[config.mk]
export PLATFORM = asap7
export DESIGN_NAME = mux_rr_stream
export DESIGN_NICKNAME = d
export VERILOG_FILES = /design/src/rtl/mux_rr_stream.sv
export SDC_FILE = /design/constraint.sdc
export NUM_CORES = 1
export LEC_CHECK = 0
export ABC_AREA = 1
export ABC_CLOCK_PERIOD_IN_PS = 480
export BUFFER_PORTS_ARGS = -buffer_cell BUFx2_ASAP7_75t_R
export CAP_MARGIN = 20
export CORE_MARGIN = 1
export CORE_UTILIZATION = 45
export CORNER = TC
export DETAILED_ROUTE_END_ITERATION = 10
export PLACE_DENSITY = 0.73
export RECOVER_POWER = 100
export SLEW_MARGIN = 25
export SYNTH_ARGS = -nofsm -noshare
export SYNTH_HDL_FRONTEND = slang
export SYNTH_SLANG_ARGS = --single-unit
[constraint.sdc]
# times in ps, capacitances in fF
create_clock -name clk -period 480 [get_ports clk]
set_input_delay 48 -clock clk [delete_from_list [all_inputs] [get_ports clk]]
set_output_delay 48 -clock clk [all_outputs]
set_load 1 [all_outputs]
[src/rtl/mux_rr_stream.sv]
// N-channel stream multiplexer with a one-deep registered output and valid/ready
// handshakes; fixed-key select or round-robin arbitration across requesters.
module mux_rr_stream #(
  parameter int WIDTH    = 8,
  parameter int CHANNELS = 4,
  parameter int SEL_W    = 2
) (
  input  logic                      clk,
  input  logic                      reset,
  input  logic [CHANNELS*WIDTH-1:0] in_data,
  input  logic [CHANNELS-1:0]       in_valid,
  output logic [CHANNELS-1:0]       in_ready,
  input  logic                      mode,
  input  logic [SEL_W-1:0]          key,
  output logic [WIDTH-1:0]          out_data,
  output logic [SEL_W-1:0]          out_chan,
  output logic                      out_valid,
  input  logic                      out_ready
);

  logic [CHANNELS-1:0] grant;
  logic [SEL_W-1:0]    grant_idx;
  logic                grant_any;
  logic [SEL_W-1:0]    rr_ptr;
  logic                load_en;
  logic                xfer;

  logic [WIDTH-1:0]    data_p1;
  logic [SEL_W-1:0]    chan_p1;
  logic                vld_p1;

  // Successor of a channel index, wrapping at CHANNELS rather than 2**SEL_W.
  function automatic logic [SEL_W-1:0] next_ptr(input logic [SEL_W-1:0] idx);
    if (int'(idx) >= CHANNELS - 1) return '0;
    return idx + 1'b1;
  endfunction

  // Grant selection: at most one channel, chosen by key or by rotating priority.
  always_comb begin
    int idx;
    grant     = '0;
    grant_idx = '0;
    grant_any = 1'b0;
    idx       = 0;
    if (!mode) begin
      for (int i = 0; i < CHANNELS; i++) begin
        if (key == SEL_W'(i) && in_valid[i]) begin
          grant[i]  = 1'b1;
          grant_idx = SEL_W'(i);
          grant_any = 1'b1;
        end
      end
    end else begin
      for (int off = 0; off < CHANNELS; off++) begin
        idx = (int'(rr_ptr) + off) % CHANNELS;
        if (!grant_any && in_valid[idx]) begin
          grant[idx] = 1'b1;
          grant_idx  = SEL_W'(idx);
          grant_any  = 1'b1;
        end
      end
    end
  end

  // The register may take a new word when empty or when its word leaves this cycle.
  assign load_en  = !vld_p1 || out_ready;
  assign xfer     = grant_any && load_en && !reset;
  assign in_ready = xfer ? grant : '0;

  // Stage p1: output register and round-robin pointer.
  always_ff @(posedge clk) begin
    if (reset) begin
      data_p1 <= '0;
      chan_p1 <= '0;
      vld_p1  <= 1'b0;
      rr_ptr  <= '0;
    end else if (xfer) begin
      data_p1 <= in_data[int'(grant_idx)*WIDTH +: WIDTH];
      chan_p1 <= grant_idx;
      vld_p1  <= 1'b1;
      if (mode) rr_ptr <= next_ptr(grant_idx);
    end else if (out_ready) begin
      vld_p1  <= 1'b0;
    end
  end

  assign out_data  = data_p1;
  assign out_chan  = chan_p1;
  assign out_valid = vld_p1;

endmodule
Yosys cells after proc, flatten, opt, wreduce, memory -nomap -nowiden

Index checks and enable logic that the tools add are counted.

Register bits: 13
Output and inout bits: 15
Word-level logic and storage cells: 111

Add/subtract/negate cells: 4
$lt $le $gt $ge: 9
Equal/unequal tests: 3
Shifts and indexed selects: 1
Mux-type cells: 59
Bitwise operators: 6
Reduce and logical (&&, ||, !) cells: 25

Operators with widths:

| cell                | count |
|---|---|
| $mux 4              | 9 |
| $mux 1              | 33 |
| $shiftx 32x6->8     | 1 |
| $mux 2              | 9 |
| $logic_and 1x1->1   | 13 |
| $lt 3x4->1 const B  | 3 |
| $or 4x4->4          | 3 |
| $ge 3x1->1 const B  | 3 |
| $bmux 1 s2          | 4 |
| $demux 1 s2         | 4 |
| $reduce_or 2->1     | 3 |
| $logic_not 1->1     | 5 |
| $add 2x1->2 const B | 2 |
| $add 2x2->2 const B | 2 |
| $eq 2x2->1 const B  | 2 |
| $and 1x1->1 const A | 3 |
| $lt 2x3->1 const B  | 1 |
| $eq 2x1->1 const B  | 1 |
| $ge 2x1->1 const B  | 1 |
| $ge 2x2->1 const B  | 1 |
| $logic_not 2->1     | 1 |
| $reduce_and 2->1    | 1 |
| $reduce_bool 2->1   | 1 |
| $logic_or 1x1->1    | 1 |

Logic depth before layout (Yosys ltp)

Gate-level depths: netlist (run 1).

Depth after elaboration: 23
Depth in mapped cells: 14
Mapped depth without buffers: 12

Least setup slack after synthesis (run 1)

OpenSTA, ideal clock, no wires.

Path type: register to output
Start point: reg rr_ptr[0]
End point: out in_ready[2]
Arrival time: 300.0 ps
Data required time: 432.0 ps
Path slack: 132.0 ps
Cell stages (with the launch flop): 13
Buffers on the path: 3
Cells stage by stage: DFFHQNx1 -> BUFx12f -> XOR2x1 -> OAI21x1 -> NAND2x2 -> NAND2x1 -> NOR3x1 -> OAI21x1 -> BUFx6f -> INVx5 -> BUFx12f -> NAND2x2 -> NOR2x1

Longest elaborated chain between the ends: 19
Elaborated cells on any way between the ends: 68
Classes of those cells: add/sub (3); order compare (8); mux (36); bitwise (6); reduce/logical (15)

Ends and longest elaborated chain:

| element                                             | RTL line | RTL |
|---|---|---|
| start: declaration                                  | 24       | `logic [SEL_W-1:0] rr_ptr;` |
| start signal: assignment                            | 81       | `if (mode) rr_ptr <= next_ptr(grant_idx);` |
| branches (longest 18 deep; another with $lt 3x4->1) | -        |  |
| $mux 4 *                                            | 68       | `assign in_ready = xfer ? grant : '0;` |
| end: declaration                                    | 12       | `output logic [CHANNELS-1:0] in_ready,` |

Every way passes the cells marked *. The select of a mux whose other input is x is not followed.

Worst setup path after layout (run 1)

Start point: reg rr_ptr[0]
End point: out in_ready[1]

The elaborated chain is that of the path after synthesis.

==> impl_metrics.yaml, run 1 <==
sta:
  setup_tns_ps: 0
  post-route-period-util_pct: 93.8
  worstMarginPinSlew_ps: 111
  final-hold-violation-count: 0
  fin_crit_ps: 450
  fmaxAchievable_mhz: 2220
  finalSetupViolations: 0
  drv_slew: 0
  holdWs_ps: 33.8
  relSlewSlack_pct: 65.4
  fin_worst_skew_ps: 2.75
  rsz0062_at_grt: "false"
hold_path:
  holdCritPathClass: "in2reg"
  hold_path_end: "out_valid"
  holdPathStages: 3
  hold_start: "out_ready"
floorplan:
  die_w_um: 9.02
  coreArea_um2: 47.0
  die_area_um2: 81.4
  rows: 25
  io_pins: 57
  dieHeight_um: 9.02
  initial_utilization_pct: 47.2
cells_and_area:
  multiInputGateArea_um2: 14.9
  final_cell_mix: "63 x BUFx2, 43 x INVx1, 42 x OAI21x1, 26 x NOR2x1, 20 x AND2x2"
  final_util_pct: 57.5
  area_growth_pct: 21.9
  seq_area_um2: 3.79
  drive_gt1_share_pct: 34.4
  nFillCells: 291
  final_cells: 320
  n_antenna_cell: 0
  nNetsFinal: 313
  final_common_cell: "BUFx2"
global_route:
  grt_overflow: 0
  grt_pass1_wl_um: 719
  busiest_layer: "M2"
  grt_max_degree: 14
  grt_use_m4_pct: 4.01
  grt_use_m2_pct: 14.6
  grtUsageTotal_pct: 6.98
  grt_pass1_vias: 1767
  grtUsagem3_pct: 13.1
clock_network:
  postCtsSetupRepairBufs: 0
  root_buffer: "BUFx2"
  cts.clk_slew.worst_paths_ps: 25
  clock_path_buffers: 2
  htree_num_levels: 1
  clk_latency_ps: 42
  cts_buffers: 3
  cts_hold_buf: 0
  cts.sinks: 13
  cts.repair.resized: 0
  cts_tree: "built"
critical_path:
  r2r-start: "rr_ptr[0]"
  crit_path_top_delay_cell: "DFFHQNx1"
  path_class: "reg2out"
  path_delay_family: "simple AND/OR/NAND/NOR gates"
  cp.arrival_ps: 402
  end_kind: "primary output"
  crit_buf_inv: 3
  reg2regPathDepth: 12
  path_max_fanout: 11
  crit_required_ps: 432
  path_cells: "BUFx2 > AND2x2 > OAI21x1 > NAND2x1 > AOI21x1 > OAI21x1 > INVx1 > AOI21x1 > NAND2x1 > NOR2x1 > BUFx2"
  cpPeakStageDelay_ps: 61
  r2r_setup_slack_ps: 59
  worst-path-stages: 11
  setup.worst_path.start_class: "flop"
  r2r_end: "out_data[0]"
drt:
  drtAntennaViolNets: 0
  drtIter0Drc: 14
  drc: 0
  wirelength_m2_um: 152
  wl_m4_um: 56
  wire_per_inst_um: 1.36
  wirelength_um: 434
  dr.pass1.iters: 2
  via_per_inst: 5.49
  wl_m3_um: 199
  vias: 1756
power:
  powerDensity_mw_per_mm2: 5010
  ir_drop_mv: 1.16
  p_leak_nw: 20.8
synth:
  syn-num-nets: 258
  synth_flop_cell: "DFFHQNx1"
  synth_area_per_cell_um2: 0.103
  synth_seq_cells: 13
  async_flop_share_pct: 0
  yosys_warnings: 1
  synth_cells: 216
  synth_area_um2: 22.2
  synth_cell_type_count: 24
  synth_seq_area_share_pct: 17.1
place:
  gp_congestion: 0.513
  place_inst: 316
  port-buffer-count: 56
  dpl.hpwl_um: 376
outcome:
  status: "finished, final reports clean"
run:
  cap_violations: 0
## cell usage after synthesis, drive strengths merged (3+ instances only)
library cell / number / area share, %
AND3: 3 / 1.2
AOI21: 10 / 5.3
DFFHQN: 13 / 17
NOR2: 28 / 12
BUF: 11 / 6.2
INV: 46 / 9.5
AND2: 20 / 7.9
AO21: 3 / 1.2
OAI21: 42 / 22
NAND2: 22 / 9.5
OR3: 12 / 4.7
## layer usage
metal / share of wire [%] / vias up
M2: 35 / 854
M7: 0 / -
M5: 5.8 / 0
M3: 46 / 99
M1: - / 770
M4: 13 / 33
M6: 0 / 0
## flip-flops by register name (all words and copies together) (netlist names)
name,cells
out_chan,2
out_data,8
rr_ptr,2
out_valid,1
## worst min-delay path, cell delays in order
cell	delay [ps]
BUFx2	13
NOR2x1	10
AO21x1	21
## stage by stage
step / instance area [µm²] / total power [mW] / setup WS [ps]
6_report: 27.0 / 0.135 / 29.6
5_1_grt: 27.0 / 0.141 / 13.1
4_1_cts: 27.1 / 0.137 / 33.6
3_5_place_dp: 26.8 / 0.118 / 79.3
3_3_place_gp: 26.8 / 0.118 / 84.1
2_1_floorplan: 22.2 / 0.106 / 132
## area by class of cell
cell class                 count  area share, %
multi-input combinational    146           55.2
timing repair buffer          61           16.5
sequential                    13           14.0
inverter                      46           7.76
tap                           50           5.39
clock buffer                   4           1.08
## cells by family (layout without fill, tap and decap cells)
logic type | after synthesis | count (layout) | share of synthesized area, %
AO/OA/AOI/OAI | 55 | 55 | 28.5
XOR/XNOR | 2 | 2 | 1.58
buffers and inverters | 57 | 111 | 15.6
flip-flops | 13 | 13 | 17.1
AND/OR/NAND/NOR | 89 | 89 | 37.2
## power breakdown
part | switching (mW) | internal, mW | total, mW
logic | 0.0441 | 0.0298 | 0.0739
registers | 0.00289 | 0.0392 | 0.0421
clock network | 0.0110 | 0.00847 | 0.0194
## worst max path at each step
stage             endpoint  slack [ps]      start
2_1_floorplan  in_ready[2]         132  rr_ptr[0]
3_3_place_gp   out_data[1]          84  rr_ptr[1]
3_5_place_dp   out_data[1]          79  rr_ptr[0]
4_1_cts        in_ready[1]          34  rr_ptr[1]
5_1_grt        in_ready[1]          13  rr_ptr[0]
6_report       in_ready[1]          30  rr_ptr[0]
(Power assumes the default switching activity.)
==> run 2, diff against run 1 <==
Settings changed: ABC_AREA 1 to not set, PLACE_DENSITY 0.73 to 0.75.
==> impl_metrics.yaml, run 2 <==
sta:
  worstMarginPinSlew_ps: 102
  rsz0062_at_grt: "false"
  fmaxAchievable_mhz: 2300
  finalSetupViolations: 0
  setup_tns_ps: 0
  fin_crit_ps: 436
  post-route-period-util_pct: 90.8
  final-hold-violation-count: 0
  drv_slew: 0
  relSlewSlack_pct: 68.1
  fin_worst_skew_ps: 1.70
critical_path:
  setup.worst_path.start_class: "flop"
  crit_path_top_delay_cell: "DFFHQNx1"
  path_class: "reg2out"
  cpPeakStageDelay_ps: 93
  path_max_fanout: 21
  r2r_setup_slack_ps: 95
  cp.arrival_ps: 388
  path_delay_family: "compound AO/OA/AOI/OAI gates"
  crit_buf_inv: 2
  end_kind: "primary output"
  cpMostUsedCell: "BUFx2"
  path_cells: "BUFx2 > NAND2x1 > OA33x2 > OA21x2 > OA211x2 > AND3x1 > BUFx2"
  crit_required_ps: 432
run:
  cap_violations: 0
drt:
  wl_m3_um: 162
  drtIter0Drc: 44
  drtAntennaViolNets: 0
  dr.pass1.iters: 3
  wirelength_m2_um: 154
  via_per_inst: 6.06
  drc: 0
  wirelength_um: 394
  vias: 1563
  wl_m4_um: 50
  wire_per_inst_um: 1.53
synth:
  yosys_warnings: 1
  synth_flop_cell: "DFFHQNx1"
  synth_seq_area_share_pct: 20.6
  synth_area_leaders: "DFFHQNx1 21%, AO21x1 12%, AND2x2 9.0%"
  synth_top_area_share_pct: 20.6
  synthMostInstantiatedCell: "AO21x1"
  synth_cell_type_count: 29
  async_flop_share_pct: 0
  synth_area_per_cell_um2: 0.114
  synth_seq_cells: 13
  synth_top_cells_by_count: "25 x AO21x1, 19 x AND2x2, 18 x INVx1"
  synth_area_leader_cell: "DFFHQNx1"
  synth_area_um2: 18.4
  synth_cells: 162
  syn-num-nets: 204
global_route:
  grt_max_degree: 22
  grt_pass1_vias: 1541
  grtUsageTotal_pct: 7.10
  grt_overflow: 0
  grt_pass1_wl_um: 636
place:
  dpl.hpwl_um: 316
  dpl-instance-area_um2: 22.7
  port-buffer-count: 56
  gp_congestion: 0.507
floorplan:
  io_pins: 57
  dieHeight_um: 8.39
  rows: 23
  coreArea_um2: 39.2
  die_w_um: 8.39
  die_area_um2: 70.5
  initial_utilization_pct: 46.9
hold_path:
  holdCritPathClass: "in2reg"
cells_and_area:
  largest_reg_flops: 8
  drive_gt1_share_pct: 51.4
  final_cell_mix: "61 x BUFx2, 25 x AO21x1, 19 x AND2x2, 18 x INVx1, 13 x DFFHQNx1"
  seq_area_um2: 3.79
  area_growth_pct: 24.8
  multiInputGateArea_um2: 12.4
  postLayoutCellArea_um2: 23.0
  final_common_cell: "BUFx2"
  nNetsFinal: 255
  n_antenna_cell: 0
  nFillCells: 267
clock_network:
  cts.sinks: 13
  cts.clk_slew.worst_paths_ps: 24
  postCtsSetupRepairBufs: 0
  cts_hold_buf: 0
  root_buffer: "BUFx2"
  cts_buffers: 3
  clock_path_buffers: 2
  cts_tree: "built"
  htree_num_levels: 1
  clk_latency_ps: 42
  cts.repair.resized: 0
power:
  ir_drop_mv: 1.41
  powerDensity_mw_per_mm2: 4940
  p_leak_nw: 18.4
outcome:
  status: "finished, final reports clean"
==> run 2: cells by family (layout without fill, tap and decap cells) <==
| kind of cell | count (synthesis) | in the layout | synth area share, % |
|---|---|---|---|
| and+or+nand+nor | 63 | 63 | 34.8 |
| buffers and inverters | 32 | 82 | 11.9 |
| xor gates and xnor gates | 1 | 1 | 0.951 |
| DFF | 13 | 13 | 20.6 |
| AOI/OAI and AO/OA | 53 | 53 | 31.8 |
==> run 2: where the power goes <==
group          switching (mW)  internal [mW]
combinational          0.0236         0.0270
sequential            0.00470         0.0390
clock                  0.0108        0.00846
==> run 2: final cells by class <==
cell class	instances	share of cell area [%]
Inverter	21	4.19
Multi-Input combinational cell	117	54.1
Tap cell	46	5.84
Timing Repair Buffer	57	18.1
Clock buffer	4	1.27
Sequential cell	13	16.5
==> run 2: layer usage <==
layer	GRT usage (%)	part of all wire [%]	vias up
M1	-	-	660
M2	15.8	39	769
M3	13.0	41	107
M4	1.86	13	27
M5	4.22	6.9	0
M6	0	0	0
M7	0	0	-
==> run 2: stage by stage <==
| step | setup slack, ps | hold WS (ps) | power [mW] | utilization, % | cells |
|---|---|---|---|---|---|
| detailed placement | 103 | 76.9 | 0.0959 | 57.8 | 254 |
| finish | 44.3 | 34.8 | 0.113 | 58.5 | 258 |
| global placement | 105 | 76.6 | 0.0958 | 57.8 | 254 |
| floorplan | 182 | 60.1 | 0.0851 | - | 162 |
| global route | 32.0 | 33.7 | 0.118 | 58.5 | 258 |
| CTS | 51.9 | 34.4 | 0.114 | 58.6 | 258 |
==> run 2: worst paths after layout <==
path / start / depth (start not counted) / to
min: out_ready / 3 / out_valid
min reg2reg: out_chan[1] / 2 / out_chan[1]
max reg2reg: rr_ptr[1] / 7 / out_data[4]
max: rr_ptr[1] / 7 / in_ready[0]
==> run 2: worst register-to-register path, delay by kind of cell, from the launching register on <==
| family | cells | stage delay (ps) |
|---|---|---|
| simple gates | 2 | 70 |
| flops | 1 | 93 |
| compound gates | 4 | 171 |
| buf+inv | 1 | 50 |
==> run 3, diff against run 2 <==
Settings changed: CAP_MARGIN 20 to 15, REMOVE_ABC_BUFFERS set to 1.
==> impl_metrics.yaml, run 3 (same netlist as run 2, synthesis figures left out) <==
outcome:
  status: "finished, final reports clean"
drt:
  drtIter0Drc: 21
  wirelength_um: 383
  wire_per_inst_um: 1.48
  wirelength_m2_um: 124
  wl_m3_um: 186
  via_per_inst: 6.23
  wl_m4_um: 35
  vias: 1607
  drtAntennaViolNets: 0
  drc: 0
  dr.pass1.iters: 3
sta:
  drv_slew: 0
  final-hold-violation-count: 0
  fin_crit_ps: 424
  relSlewSlack_pct: 67.5
  finalSetupViolations: 0
  post-route-period-util_pct: 88.4
  setup_tns_ps: 0
  holdWs_ps: 34.3
  fin_worst_skew_ps: 2.54
  worstMarginPinSlew_ps: 104
  fmaxAchievable_mhz: 2360
  rsz0062_at_grt: "false"
power:
  switchingPower_mw: 0.0384
  powerDensity_mw_per_mm2: 4920
  p_leak_nw: 18.4
  p_int_mw: 0.0745
  power_frac_clock_pct: 16.5
  finalPower_mw: 0.113
  swShare_pct: 34.0
  ir_drop_mv: 1.41
  power.share.sequential_pct: 38.2
  comb_power_share_pct: 45.2
global_route:
  grt_pass1_vias: 1517
  grt_overflow: 0
  grt_max_degree: 22
  grtUsageTotal_pct: 7.06
  grt_pass1_wl_um: 630
floorplan:
  io_pins: 57
  initial_utilization_pct: 46.9
  coreArea_um2: 39.2
  die_w_um: 8.39
  die_area_um2: 70.5
  dieHeight_um: 8.39
  rows: 23
cells_and_area:
  final_common_cell: "BUFx2"
  largest_reg_flops: 8
  drive_gt1_share_pct: 50.9
  nFillCells: 232
  n_antenna_cell: 0
  final_cell_mix: "60 x BUFx2, 25 x AO21x1, 19 x INVx1, 19 x AND2x2, 13 x DFFHQNx1"
  area_growth_pct: 24.8
  seq_area_um2: 3.79
  postLayoutCellArea_um2: 23.0
  nNetsFinal: 255
  multiInputGateArea_um2: 12.4
hold_path:
  holdCritPathClass: "in2reg"
place:
  port-buffer-count: 56
  dpl-instance-area_um2: 22.7
  dpl.hpwl_um: 314
  gp_congestion: 0.510
critical_path:
  setup.worst_path.start_class: "flop"
  end_kind: "primary output"
  path_max_fanout: 21
  crit_required_ps: 432
  path_class: "reg2out"
  cp.arrival_ps: 376
clock_network:
  cts_buffers: 3
  cts.clk_slew.worst_paths_ps: 24
  root_buffer: "BUFx2"
  cts_tree: "built"
  postCtsSetupRepairBufs: 0
  cts.repair.resized: 0
  cts_hold_buf: 0
  htree_num_levels: 1
  clk_latency_ps: 41
  cts.sinks: 13
  clock_path_buffers: 2
run:
  cap_violations: 0
## run 3: cell types whose count changed in the layout (fill, tap and decap cells not counted)
cell,previous run,this run
INVx2,3,2
BUFx2,61,60
BUFx3,0,1
INVx1,18,19
## run 3: worst paths after layout
kind                  start          end  slack, ps  cells past startpoint
setup / recovery  rr_ptr[0]  in_ready[3]         56                      7
hold / removal    out_ready    out_valid         34                      3
setup reg to reg  rr_ptr[0]  out_data[0]        107                      7
hold reg to reg   out_valid    out_valid         76                      2
## run 3: power by group through the flow
stage                     sequential (mW)  clock, mW  combinational [mW]
after global placement             0.0446          0              0.0512
after CTS                          0.0433     0.0191              0.0515
after detailed placement           0.0447          0              0.0514
after global routing               0.0434     0.0205              0.0537
after floorplan                    0.0453          0              0.0340
final                              0.0432     0.0187              0.0511
## run 3: area by class of cell
cell class | count | area share, %
inverters | 21 | 4.13
clock buffers | 4 | 1.27
flip-flops and latches | 13 | 16.5
repair buffers | 57 | 18.2
multi-input cells | 117 | 54.1
well taps | 46 | 5.84
## run 3: metrics by stage
step | utilization [%] | cells | worst slack, ps
3_3_place_gp | 57.8 | 254 | 121
5_1_grt | 58.5 | 258 | 41.9
6_report | 58.5 | 258 | 55.7
2_1_floorplan | - | 151 | 116
4_1_cts | 58.6 | 258 | 68.7
3_5_place_dp | 57.8 | 254 | 118
## run 3: metal layers
layer / GRT usage, % / vias up / share of wire (%)
M1: - / 661 / -
M2: 13.0 / 790 / 32
M3: 14.6 / 111 / 49
M4: 2.70 / 45 / 9.1
M5: 4.41 / 0 / 9.7
M6: 0 / 0 / 0
M7: 0 / - / 0
## run 3: worst max-delay path, cell delays in order (launching register included)
cell and delay, ps:
DFFHQNx1 85, INVx1 39, NAND2x1 27, OA33x2 31, OA21x2 22, OA211x2 68, AND3x1 40, BUFx2 20
